## src/rtl/prim_ser_tx.sv

```systemverilog
// prim_ser_tx: serializes one IN_WIDTH word into BEATS OUT_WIDTH beats on a valid/ready/stall stream.
// Build option PRIM_SER_TX_MSB_FIRST_EN sends the MSB slice first; default sends the LSB slice first.
//
// state | meaning
// IDLE  | nothing held, ready for a new word
// SEND  | word in hold, beat cnt presented on ddat_o until it transfers
module prim_ser_tx #(
    parameter int IN_WIDTH  = 64,
    parameter int OUT_WIDTH = 16
) (
    input  logic                 clk,
    input  logic                 reset,
    output logic                 urdy_o,
    input  logic                 uvld_i,
    input  logic [IN_WIDTH-1:0]  udat_i,
    input  logic                 dstall_i,
    input  logic                 drdy_i,
    output logic                 dvld_o,
    output logic [OUT_WIDTH-1:0] ddat_o,
    output logic                 dlast_o
);
    localparam int BEATS = IN_WIDTH / OUT_WIDTH;
    localparam int CNT_W = $clog2(BEATS);
    localparam logic [CNT_W-1:0] LAST_CNT = CNT_W'(BEATS - 1);

    typedef enum logic {
        IDLE = 1'b0,
        SEND = 1'b1
    } state_t;

    state_t                          state;
    state_t                          state_nxt;
    logic [BEATS-1:0][OUT_WIDTH-1:0] hold;
    logic [CNT_W-1:0]                cnt;
    logic [CNT_W-1:0]                beat_idx;
    logic                            is_last;
    logic                            transfer;
    logic                            accept;
    logic                            advance;

    always_ff @(posedge clk or posedge reset) begin
        if (reset) begin
            state <= IDLE;
        end else begin
            state <= state_nxt;
        end
    end

    always_comb begin
        state_nxt = state;
        case (state)
            IDLE:    if (accept) state_nxt = SEND;
            SEND:    if (transfer && is_last && !accept) state_nxt = IDLE;
            default: state_nxt = IDLE;
        endcase
    end

    // urdy_o also opens on the final transfer so the next word follows without a bubble
    always_comb begin
        is_last  = (state == SEND) && (cnt == LAST_CNT);
        dvld_o   = (state == SEND) && !dstall_i;
        transfer = dvld_o && drdy_i;
        urdy_o   = !reset && ((state == IDLE) || (transfer && is_last));
        accept   = urdy_o && uvld_i;
        advance  = transfer && !is_last;
        dlast_o  = is_last;
        ddat_o   = hold[beat_idx];
    end

`ifdef PRIM_SER_TX_MSB_FIRST_EN
    assign beat_idx = LAST_CNT - cnt;
`else
    assign beat_idx = cnt;
`endif

    // cnt and hold only move on accept or transfer, so a stalled beat stays put
    always_ff @(posedge clk or posedge reset) begin
        if (reset) begin
            hold <= '0;
            cnt  <= '0;
        end else if (accept) begin
            hold <= udat_i;
            cnt  <= '0;
        end else if (advance) begin
            cnt  <= cnt + 1'b1;
        end
    end

endmodule

```

## config.mk

```make
export PLATFORM = asap7
export DESIGN_NAME = prim_ser_tx
export DESIGN_NICKNAME = d
export VERILOG_FILES = /design/src/rtl/prim_ser_tx.sv
export SDC_FILE = /design/constraint.sdc
export NUM_CORES = 1
export LEC_CHECK = 0
export BUFFER_PORTS_ARGS = -buffer_cell BUFx4_ASAP7_75t_R
export CORE_MARGIN = 0.5
export CORE_UTILIZATION = 60
export CORNER = TC
export CTS_CLUSTER_SIZE = 20
export DETAILED_ROUTE_END_ITERATION = 7
export GPL_TIMING_DRIVEN = 0
export PLACE_DENSITY_LB_ADDON = 0.12
export SLEW_MARGIN = 20
export SYNTH_ARGS = -nofsm -noshare
export SYNTH_HDL_FRONTEND = slang
export SYNTH_SLANG_ARGS = --single-unit
```

## constraint.sdc

```tcl
# times in ps, capacitances in fF
create_clock -name clk -period 660 [get_ports clk]
set_input_delay 198 -clock clk [delete_from_list [all_inputs] [get_ports clk]]
set_output_delay 198 -clock clk [all_outputs]
set_load 5 [all_outputs]
```

==> impl_results.rst, run 1 <==
.. list-table::
   :header-rows: 1

   * - Metric
     - Value
   * - Worst-path cell with the longest stage delay
     - BUFx3_ASAP7_75t_R
   * - M3 track demand over resource in global routing
     - 28.8%
   * - Post-synthesis share of cell area spent on xor and xnor gates
     - 0%
   * - Clock skew after layout
     - about 3.7 ps
   * - Post-Layout Cell Count
     - 813
   * - Hold crit path type
     - reg2reg
   * - Leakage power
     - 65.2 nW
   * - Power density normalized to cell area
     - 8100 nW/um^2
   * - Mapped cell area
     - 74.9 um^2
   * - Setup repair after global routing missed its margin
     - no
   * - GRT overflow
     - 0
   * - Complex-gate fraction of the synthesized area
     - 34.0%
   * - Type of destination of the critical path
     - output port
   * - Top library cells by usage in the layout, fill and taps aside
     - BUFx4_ASAP7_75t_R (96), INVx1_ASAP7_75t_R (86), DFFASRHQNx1_ASAP7_75t_R (67), TIEHIx1_ASAP7_75t_R (67), AND2x2_ASAP7_75t_R (66)
   * - M2 WL
     - 590 um
   * - Post-CTS setup-driven buffer insertion count
     - 0
   * - Reg power frac
     - between 20% and 30%
   * - Total routed wirelength
     - around 1700 um
   * - Launching element type of the critical path
     - input port
   * - DRC marker count from the first detailed-route iteration
     - 113
   * - Max Transition Viols Final
     - 0
   * - Post-Syn Area per Cell
     - 0.133 um^2
   * - Register bit count reported by yosys
     - 67
   * - Total of warnings raised by yosys
     - 1
   * - Busiest layer in global routing
     - M2
   * - Root Buffer Master
     - BUFx4_ASAP7_75t_R
   * - Clock latency on the worst-skew pair
     - 63 ps
   * - Number of failing hold endpoints at the final stage
     - 0
   * - TritonCTS clock tree
     - built
   * - M4 track demand over resource
     - 3.03%
   * - Post-synth top area cell
     - DFFASRHQNx1_ASAP7_75t_R
   * - Vias in the first global route
     - 5528
   * - Number of CTS-inserted buffers
     - 9
   * - Peak clock frequency supported by timing
     - 1580 MHz
   * - Fin Hold WS
     - between 70 and 80 ps
   * - Most common cell after layout, fill and taps aside
     - BUFx4_ASAP7_75t_R
   * - Clock share of power
     - 13.2%
   * - Switching Power
     - 0.311 mW
   * - Crit Path Max Fanout
     - 76
   * - Setup slack on the worst flop-to-flop path
     - about 420 ps
   * - Die Span X
     - 12.2 um
   * - Routed via count
     - around 5900
   * - Clock sinks
     - 67
   * - Cell row count
     - 41
   * - Pin count of the biggest net entering global routing
     - 77
   * - Main combinational cell family by area after synthesis
     - compound AO/OA/AOI/OAI gates
   * - Share of final-layout standard cells stronger than drive strength 1
     - 44.6%
   * - Mean routed wirelength per cell
     - 2.09 um
   * - Setup CP Type
     - in2out
   * - Comb pwr share
     - 60.8%
   * - Effective utilization at floorplan
     - 60.8%
   * - Share of the synthesized area in the top cell type
     - about 34%
   * - Number of hold buffers added after CTS
     - 0
   * - Gate count of the mapped netlist
     - 562
   * - Core Area
     - 123 um^2
   * - Cell repeated most along the worst path
     - BUFx4_ASAP7_75t_R
   * - Maximum Capacitance Violations
     - 0
   * - Required time of the critical path
     - 462 ps
   * - Post-detailed-route DRC marker count
     - 0
   * - Min Clock Period, post-route
     - 634 ps
   * - Cells on worst reg2reg path
     - 5
   * - DIE HEIGHT
     - 12.2 um
   * - Cell-by-cell listing of the critical path
     - BUFx4, INVx1, BUFx3, AND2x2, BUFx4
   * - Synth area leaders
     - DFFASRHQNx1_ASAP7_75t_R (34%), AOI221x1_ASAP7_75t_R (17%), OA21x2_ASAP7_75t_R (8.7%), AND2x2_ASAP7_75t_R (7.7%), AND3x1_ASAP7_75t_R (7.5%)
   * - Number of nets in the final layout
     - 795
   * - Number of buffer cells added on primary ports
     - slightly below 90
   * - Instance count along the most critical hold path
     - 2
   * - Count of antenna diodes in the layout
     - 0
   * - Period utilisation layout
     - 96.1%
   * - Final antenna-violating net count
     - 0
   * - Full die area
     - 148 um^2
   * - First-pass GRT wire length
     - 2700 um
   * - Area growth from synthesis to layout
     - 21.6%
   * - Power Internal
     - 0.427 mW
   * - Headroom to the max-slew limit
     - approximately a quarter
   * - Adder and majority gate portion of the synthesized area
     - 0%
   * - M3 routed WL
     - 851 um
   * - Routed wl M4
     - 182 um
   * - Area share of and/or/nand/nor cells after synthesis
     - 19.8%
   * - Worst-case hold path end point
     - hold[30]$_DFFE_PP0P_
   * - Worst flop-to-flop path endpoint
     - hold[30]$_DFFE_PP0P_
   * - Number of buffers between clock root and the deepest sink
     - 2
   * - Critical path's largest stage delay
     - 99 ps
   * - M2 track demand over resource in global routing
     - 33.9%
   * - Total power consumption of the routed design
     - around 0.74 mW
   * - Arrival time of data at the critical path endpoint
     - 436 ps
   * - Worst supply voltage drop on vdd
     - 4.57 mV
   * - Number of vias per cell
     - 7.27
   * - Final core utilization
     - 74.0%
   * - Transition at the pin with the smallest max-transition slack
     - 235 ps
   * - Number of top-level pins
     - 88
   * - Final HPWL from detailed placement
     - 1290 um
   * - Number of failing setup endpoints in the final timing report
     - 0
   * - Clk slew on worst S/H paths
     - 22 ps
   * - Startpoint of the worst register-to-register path
     - state$_DFF_PP0_
   * - Count of distinct cell types in the synthesized netlist
     - 26
   * - Sum Neg Setup Slack
     - 0 ps
   * - Number of instances in the placed design
     - 797
   * - Detailed-router iteration count before antenna repair
     - 3
   * - Status
     - finished, final reports clean
   * - Global Route Usage Sum
     - 14.4%
   * - Placer congestion estimate
     - 0.663
   * - Fraction of power spent switching nets
     - 42.1%
   * - CTS H-tree lvls
     - 3
   * - Number of gates resized after cts
     - 0
   * - Start point of the worst hold path
     - hold[30]$_DFFE_PP0P_
   * - Proportion of synthesized chip area in sequential cells
     - 33.9%
-- area by class of cell --
type / count / area, um^2
buffer: 58 / 5.37
sequential: 67 / 25.4
tap: 82 / 2.39
clock inverter: 2 / 0.160
multi-input combinational: 349 / 40.3
clock buffer: 14 / 1.85
fill: 670 / 32.1
timing repair buffer: 87 / 8.88
inverter: 87 / 3.82
tie: 67 / 2.93
-- sequential cells by signal, indices dropped and copies added, names as in the netlist --
| name | cells |
|---|---|
| state | 1 |
| hold | 64 |
| beat_idx | 2 |
-- Yosys cell counts (all sizes together) --
library cell	number
AOI221	64
NOR2	2
TIEHI	1
OAI21	16
BUF	58
AOI22	1
OA211	16
AND3	64
INV	87
OA21	64
AO21	17
AOI211	1
OR4	2
NAND2	16
AND2	66
DFFASRHQN	67
AOI21	1
OR2	16
OR3	1
AND4	1
AO31	1
-- power groups by stage --
stage	combinational [mW]	sequential, mW	clock (mW)
final	0.449	0.191	0.0976
after global routing	0.465	0.194	0.102
after CTS	0.447	0.190	0.0982
after detailed placement	0.446	0.193	0
after global placement	0.440	0.191	0
after floorplan	0.363	0.183	0
-- critical path: cells and delay by family --
family | cells | cell delay, ps
buffers and inverters | 4 | 169
AND/OR/NAND/NOR | 1 | 42
-- through the flow --
step | setup WS, ps | area, um^2
6_report | 25.6 | 91.1
5_1_grt | 16.3 | 91.1
2_1_floorplan | 71.4 | 77.8
3_3_place_gp | -11.9 | 89.1
4_1_cts | 36.5 | 91.1
3_5_place_dp | 37.5 | 89.1
-- cell families (layout without fill, tap and decap cells) --
logic type             count (synthesis)  after routing
AO/OA/AOI/OAI                        181            181
AND/OR/NAND/NOR                      168            168
buffers and inverters                145            248
flip-flops                            67             67
other                                  1             67
-- layer usage --
layer	part of all wire, %	vias up
M1	-	2203
M2	35	3147
M3	50	482
M4	11	76
M5	4.4	0
M6	0	0
M7	0	-
-- worst max path at each step --
| stage | startpoint | end | slack (ps) | cells after the start |
|---|---|---|---|---|
| floorplan | reset | urdy_o | 71 | 3 |
| global route | reset | urdy_o | 16 | 5 |
| CTS | reset | urdy_o | 36 | 5 |
| global placement | reset | urdy_o | -12 | 5 |
| detailed placement | reset | urdy_o | 38 | 5 |
| finish | reset | urdy_o | 26 | 5 |
(Power assumes the default switching activity.)
==> run 2: changes to the inputs <==
ABC_CLOCK_PERIOD_IN_PS = 820   (was default)
PLACE_DENSITY = 0.93   (was default)
PLACE_DENSITY_LB_ADDON = default   (was 0.12)
clock period = 820 ps   (was 660 ps; I/O delays follow)
==> run 2 against run 1 <==
Compared with the run above: non-clock buffer count did not move; clock skew up 0.67 ps; combinational power is 19% lower; sequential power decreased by 19%; cell area down 0.16%; via count rose by 3.3%; register-to-register slack better by 160 ps; first-iteration DRC count up 17%; sequential share of layout area hardly changed; critical path depth is the same; power down 20%; critical endpoint unchanged.
==> impl_results.rst, run 2 (synthesis gave the netlist of run 1 again) <==
.. list-table::
   :header-rows: 1

   * - Metric
     - Value
   * - Core Area
     - 123 um^2 (unchanged)
   * - Clock share of power
     - 12.4% (-0.8 points)
   * - Placer congestion estimate
     - 0.648 (-2.2%)
   * - Top library cells by usage in the layout, fill and taps aside
     - BUFx4_ASAP7_75t_R (96), INVx1_ASAP7_75t_R (86), DFFASRHQNx1_ASAP7_75t_R (67), TIEHIx1_ASAP7_75t_R (67), AND2x2_ASAP7_75t_R (66)
   * - Switching Power
     - 0.252 mW (-19%)
   * - Number of buffers between clock root and the deepest sink
     - 2 (unchanged)
   * - Number of vias per cell
     - 7.51 (+3.3%)
   * - Clock latency on the worst-skew pair
     - 63 ps (about the same)
   * - Worst-case hold path end point
     - hold[54]$_DFFE_PP0P_
   * - Instance count along the most critical hold path
     - 2 (unchanged)
   * - Clk slew on worst S/H paths
     - 23 ps (about the same)
   * - GRT overflow
     - 0 (unchanged)
   * - Required time of the critical path
     - 574 ps (+112 ps)
   * - Die Span X
     - 12.2 um (unchanged)
   * - M2 WL
     - 545 um (-7.6%)
   * - Arrival time of data at the critical path endpoint
     - 477 ps (+41 ps)
   * - Count of antenna diodes in the layout
     - 0 (unchanged)
   * - Area taken by multi-input logic gates
     - 40.3 um^2 (unchanged)
   * - Non-Filler Cell Area, Final
     - 90.9 um^2 (-0.16%)
   * - Startpoint of the worst register-to-register path
     - state$_DFF_PP0_
   * - Number of nets in the final layout
     - 795 (unchanged)
   * - Fraction of power spent switching nets
     - 42.6% (+0.51 points)
   * - Most common cell after layout, fill and taps aside
     - BUFx4_ASAP7_75t_R
   * - TritonCTS clock tree
     - built
   * - Post-CTS setup-driven buffer insertion count
     - 0 (unchanged)
   * - Number of instances in the placed design
     - 797 (unchanged)
   * - Cells on worst reg2reg path
     - 5 (unchanged)
   * - Hold crit path type
     - reg2reg
   * - Full die area
     - 148 um^2 (unchanged)
   * - Launching element type of the critical path
     - input port
   * - Routed wl M4
     - 185 um (+1.6%)
   * - Share of final-layout standard cells stronger than drive strength 1
     - 44.6% (unchanged)
   * - Number of buffer cells added on primary ports
     - 87 (unchanged)
   * - Routed via count
     - 6102 (+3.3%)
   * - Number of gates resized after cts
     - 0 (unchanged)
   * - Cell area after placement
     - 89.1 um^2 (unchanged)
   * - Reg power frac
     - 26.0% (about the same)
   * - Total power consumption of the routed design
     - 0.591 mW (-20%)
   * - DIE HEIGHT
     - 12.2 um (unchanged)
   * - Comb pwr share
     - 61.5% (+0.7 points)
   * - Power density normalized to cell area
     - 6500 nW/um^2 (-20%)
   * - Maximum Capacitance Violations
     - 0 (unchanged)
   * - Power Internal
     - 0.339 mW (-21%)
   * - Number of CTS-inserted buffers
     - 9 (unchanged)
   * - Final antenna-violating net count
     - 0 (unchanged)
   * - Mean routed wirelength per cell
     - 2.10 um (+0.65%)
   * - Post-Layout Cell Count
     - 813 (unchanged)
   * - Pin count of the biggest net entering global routing
     - 77 (unchanged)
   * - Global Route Usage Sum
     - 14.3% (-0.066 points)
   * - Leakage power
     - 64.9 nW (-0.39%)
   * - Transition at the pin with the smallest max-transition slack
     - 224 ps (-10.7 ps)
   * - Number of top-level pins
     - 88 (unchanged)
   * - Number of flip-flops under the largest register name
     - 64 (unchanged)
   * - Root Buffer Master
     - BUFx4_ASAP7_75t_R
   * - Area taken by flip-flops and latches
     - 25.4 um^2 (unchanged)
   * - Number of hold buffers added after CTS
     - 0 (unchanged)
   * - Final core utilization
     - 73.8% (-0.12 points)
   * - Worst supply voltage drop on vdd
     - 3.72 mV (-19%)
   * - Crit. Startpoint
     - reset
   * - Max Transition Viols Final
     - 0 (unchanged)
   * - Clock skew after layout
     - 4.38 ps (+0.668 ps)
   * - DRC marker count from the first detailed-route iteration
     - 132 (+17%)
   * - Vias in the first global route
     - 5659 (+2.4%)
   * - Crit Path Max Fanout
     - 76 (unchanged)
   * - Setup repair after global routing missed its margin
     - no
   * - Fillcell total
     - 588 (-12%)
   * - Setup slack on the worst flop-to-flop path
     - 580 ps (+160 ps)
   * - Detailed-router iteration count before antenna repair
     - 4 (+1)
   * - Total routed wirelength
     - 1710 um (+0.65%)
   * - First-pass GRT wire length
     - 2700 um (about the same)
   * - Number of failing setup endpoints in the final timing report
     - 0 (unchanged)
   * - Min Clock Period, post-route
     - 723 ps
   * - Effective utilization at floorplan
     - 60.8% (unchanged)
   * - Final HPWL from detailed placement
     - 1300 um (+0.67%)
   * - Start point of the worst hold path
     - hold[54]$_DFFE_PP0P_
   * - Peak clock frequency supported by timing
     - 1380 MHz
   * - Setup CP Type
     - in2out
   * - Type of destination of the critical path
     - output port
   * - Number of failing hold endpoints at the final stage
     - 0 (unchanged)
   * - Status
     - finished, final reports clean
   * - Period utilisation layout
     - 88.2%
   * - Worst flop-to-flop path endpoint
     - hold[27]$_DFFE_PP0P_
   * - Reg with most FFs
     - hold
   * - Sum Neg Setup Slack
     - 0 ps (unchanged)
   * - Post-detailed-route DRC marker count
     - 0 (unchanged)
   * - CTS H-tree lvls
     - 3 (unchanged)
   * - Cell row count
     - 41 (unchanged)
   * - Headroom to the max-slew limit
     - 30.0% (+3.4 points)
   * - Clock sinks
     - 67 (unchanged)
   * - Area growth from synthesis to layout
     - 21.4%
   * - M3 routed WL
     - 902 um (+6.0%)
[run 2: changes by cell type in the layout (fill, tap and decap cells not counted), sizes merged]
| cell | previous run | this run |
|---|---|---|
| BUF | 159 | 158 |
| INV | 89 | 90 |
[run 2: routing by layer]
metal | track usage (%) | share of wire (%) | up-vias
M7 | 0 | 0 | -
M6 | 0 | 0 | 0
M5 | 4.60 | 4.4 | 2
M4 | 3.05 | 11 | 102
M3 | 30.5 | 53 | 520
M2 | 32.1 | 32 | 3275
M1 | - | - | 2203
[run 2: power groups by stage]
stage / clock, mW / sequential (mW) / combinational (mW)
global route: 0.0765 / 0.155 / 0.374
detailed placement: 0 / 0.154 / 0.360
CTS: 0.0733 / 0.153 / 0.361
floorplan: 0 / 0.147 / 0.292
global placement: 0 / 0.154 / 0.352
finish: 0.0735 / 0.154 / 0.364
[run 2: worst max-delay path, stage by stage]
cell                delay (ps)
BUFx4_ASAP7_75t_R           23
INVx1_ASAP7_75t_R           16
BUFx3_ASAP7_75t_R           99
AND2x2_ASAP7_75t_R          41
BUFx4_ASAP7_75t_R           29
[run 2: final cells by class]
| cell class | count | area share, % |
|---|---|---|
| sequential | 67 | 27.9 |
| inverter | 87 | 4.20 |
| clock buffer | 13 | 1.81 |
| multi-input combinational | 349 | 44.3 |
| tie | 67 | 3.22 |
| buffer | 58 | 5.90 |
| tap | 82 | 2.63 |
| clock inverter | 3 | 0.241 |
| timing repair buffer | 87 | 9.76 |
[run 2: stage by stage]
stage / hold slack, ps / worst slack (ps)
4_1_cts: 78.1 / 104
5_1_grt: 78.8 / 90.6
2_1_floorplan: 73.6 / 135
3_5_place_dp: 77.7 / 105
3_3_place_gp: 76.1 / 57.8
6_report: 78.7 / 96.7
[run 2: worst max path at each step]
stage          cells past startpoint  endpoint  slack, ps
6_report                           5    urdy_o         97
5_1_grt                            5    urdy_o         91
4_1_cts                            5    urdy_o        104
3_5_place_dp                       5    urdy_o        105
3_3_place_gp                       5    urdy_o         58
2_1_floorplan                      3    urdy_o        135
==> run 3: changes to the inputs <==
GPL_TIMING_DRIVEN = default   (was 0)
==> run 3 against run 2 <==
Compared with the run above: setup slack gained 72 ps; critical endpoint unchanged; sequential power about the same; combinational power decreased by 8.2%; largest power group unchanged; power fell by 4.7%; cell area decreased by 5.1%.
==> impl_results.rst, run 3 (synthesis gave the netlist of run 1 again) <==
.. list-table::
   :header-rows: 1

   * - Metric
     - Value
   * - Root Buffer Master
     - BUFx4_ASAP7_75t_R
   * - Area growth from synthesis to layout
     - 15.2%
   * - Effective utilization at floorplan
     - 60.8% (unchanged)
   * - Clock latency on the worst-skew pair
     - 63 ps (about the same)
   * - Critical path's largest stage delay
     - 52 ps (-46 ps)
   * - Final antenna-violating net count
     - 0 (unchanged)
   * - Clk slew on worst S/H paths
     - 22 ps (about the same)
   * - M4 track demand over resource
     - 2.14% (-0.91 points)
   * - Fin Hold WS
     - 78.1 ps (-0.613 ps)
   * - Clock skew after layout
     - 3.37 ps (-1.01 ps)
   * - Post-detailed-route DRC marker count
     - 0 (unchanged)
   * - GRT overflow
     - 0 (unchanged)
   * - Required time of the critical path
     - 574 ps (about the same)
   * - Vias in the first global route
     - 5240 (-7.4%)
   * - Final worst setup slack
     - 169 ps (+71.9 ps)
   * - Start point of the worst hold path
     - hold[27]$_DFFE_PP0P_
   * - Worst supply voltage drop on vdd
     - 5.31 mV (+43%)
   * - Busiest layer in global routing
     - M2
   * - Number of nets in the final layout
     - 742 (-6.7%)
   * - Number of vias per cell
     - 7.61 (+1.5%)
   * - Power density normalized to cell area
     - 6530 nW/um^2 (+0.44%)
   * - Count of antenna diodes in the layout
     - 0 (unchanged)
   * - Cell area after placement
     - 84.3 um^2 (-5.3%)
   * - Total routed wirelength
     - 1530 um (-11%)
   * - Detailed-router iteration count before antenna repair
     - 4 (unchanged)
   * - Clock sinks
     - 67 (unchanged)
   * - Cell row count
     - 41 (unchanged)
   * - Instance count along the most critical hold path
     - 2 (unchanged)
   * - Crit Path Max Fanout
     - 65 (-14%)
   * - Number of failing setup endpoints in the final timing report
     - 0 (unchanged)
   * - Worst-case hold path end point
     - hold[27]$_DFFE_PP0P_
   * - Launching element type of the critical path
     - input port
   * - Final HPWL from detailed placement
     - 979 um (-25%)
   * - Worst-path cell with the longest stage delay
     - BUFx4_ASAP7_75t_R
   * - Number of hold buffers added after CTS
     - 0 (unchanged)
   * - Setup slack on the worst flop-to-flop path
     - 392 ps (-188 ps)
   * - Max Transition Viols Final
     - 0 (unchanged)
   * - DIE HEIGHT
     - 12.2 um (unchanged)
   * - Headroom to the max-slew limit
     - 4.45% (-26 points)
   * - Peak clock frequency supported by timing
     - 1540 MHz (+11%)
   * - Cells on worst reg2reg path
     - 4 (-1)
   * - Number of top-level pins
     - 88 (unchanged)
   * - Transition at the pin with the smallest max-transition slack
     - 306 ps (+81.9 ps)
   * - Number of gates resized after cts
     - 0 (unchanged)
   * - Min Clock Period, post-route
     - 651 ps (-71.9 ps)
   * - Number of buffers between clock root and the deepest sink
     - 2 (unchanged)
   * - Type of destination of the critical path
     - output port
   * - Startpoint of the worst register-to-register path
     - beat_idx[0]$_DFFE_PP0P_
   * - Share of final-layout standard cells stronger than drive strength 1
     - 40.7% (-3.9 points)
   * - Reg with most FFs
     - hold
   * - Sum Neg Setup Slack
     - 0 ps (unchanged)
   * - Cell repeated most along the worst path
     - BUFx4_ASAP7_75t_R
   * - Routed via count
     - 5787 (-5.2%)
   * - Number of failing hold endpoints at the final stage
     - 0 (unchanged)
   * - Maximum Capacitance Violations
     - 0 (unchanged)
   * - Top library cells by usage in the layout, fill and taps aside
     - BUFx4_ASAP7_75t_R (96), INVx1_ASAP7_75t_R (83), DFFASRHQNx1_ASAP7_75t_R (67), TIEHIx1_ASAP7_75t_R (67), AND2x2_ASAP7_75t_R (66)
   * - Cell-by-cell listing of the critical path
     - BUFx4, INVx3, AND2x2, BUFx4
   * - Fillcell total
     - 597 (+1.5%)
   * - TritonCTS clock tree
     - built
   * - Non-Filler Cell Area, Final
     - 86.3 um^2 (-5.1%)
   * - CTS H-tree lvls
     - 3 (unchanged)
   * - Hold crit path type
     - reg2reg
   * - Global Route Usage Sum
     - 12.7% (-1.6 points)
   * - M3 track demand over resource in global routing
     - 25.4% (-5.1 points)
   * - Mean routed wirelength per cell
     - 2.01 um (-4.5%)
   * - Number of flip-flops under the largest register name
     - 64 (unchanged)
   * - Most common cell after layout, fill and taps aside
     - BUFx4_ASAP7_75t_R
   * - Status
     - finished, final reports clean
   * - Period utilisation layout
     - 79.4% (-8.8 points)
   * - M2 track demand over resource in global routing
     - 31.0% (-1.2 points)
   * - Number of CTS-inserted buffers
     - 9 (unchanged)
   * - DRC marker count from the first detailed-route iteration
     - 189 (+43%)
   * - Worst flop-to-flop path endpoint
     - hold[30]$_DFFE_PP0P_
   * - Arrival time of data at the critical path endpoint
     - 405 ps (-72 ps)
   * - Worst slack after detailed placement
     - 182 ps (+77.3 ps)
   * - First-pass GRT wire length
     - 2480 um (-8.0%)
   * - Number of buffer cells added on primary ports
     - 87 (unchanged)
   * - Core Area
     - 123 um^2 (unchanged)
   * - Placer congestion estimate
     - 0.555 (-14%)
   * - Die Span X
     - 12.2 um (unchanged)
   * - Pin count of the biggest net entering global routing
     - 133 (+73%)
   * - Post-CTS setup-driven buffer insertion count
     - 0 (unchanged)
   * - Setup repair after global routing missed its margin
     - no
   * - Leakage power
     - 58.6 nW (-9.8%)
   * - Setup CP Type
     - in2out
   * - Full die area
     - 148 um^2 (unchanged)
   * - Total power consumption of the routed design
     - 0.563 mW (-4.7%)
[run 3: layer usage]
metal	wire, um	part of all wire [%]	up-vias
M7	0	0	-
M6	0	0	0
M5	54	3.5	0
M4	172	11	76
M3	765	50	536
M2	534	35	3078
M1	-	-	2097
[run 3: power breakdown]
part           leakage (nW)  internal [mW]  switching, mW
logic                  45.8          0.161          0.174
clock network          2.48         0.0412         0.0353
registers              10.3          0.121         0.0314
[run 3: worst max-delay path by stage]
stage / start / endpoint / slack (ps) / depth (start not counted)
6_report: reset / urdy_o / 169 / 4
5_1_grt: reset / urdy_o / 170 / 4
4_1_cts: reset / urdy_o / 181 / 4
3_5_place_dp: reset / urdy_o / 182 / 4
3_3_place_gp: reset / urdy_o / 183 / 4
2_1_floorplan: reset / urdy_o / 135 / 3
[run 3: per-stage QoR]
| step | util, % | std cells |
|---|---|---|
| finish | 70.0 | 760 |
| floorplan | - | 628 |
| global route | 70.0 | 760 |
| CTS | 70.0 | 760 |
| global placement | 68.5 | 744 |
| detailed placement | 68.5 | 744 |
[run 3: area by class of cell]
class | instances | area, um^2 | area share [%]
clock buffers | 14 | 1.78 | 2.06
repair buffers | 92 | 9.43 | 10.9
tie cells | 67 | 2.93 | 3.40
well taps | 82 | 2.39 | 2.77
inverters | 87 | 3.88 | 4.50
clock inverters | 2 | 0.160 | 0.186
flip-flops and latches | 67 | 25.4 | 29.4
multi-input cells | 349 | 40.3 | 46.7
[run 3: critical path: cells and delay by family]
family | cells | cell delay [ps]
buffers and inverters | 3 | 102
AND/OR/NAND/NOR | 1 | 26
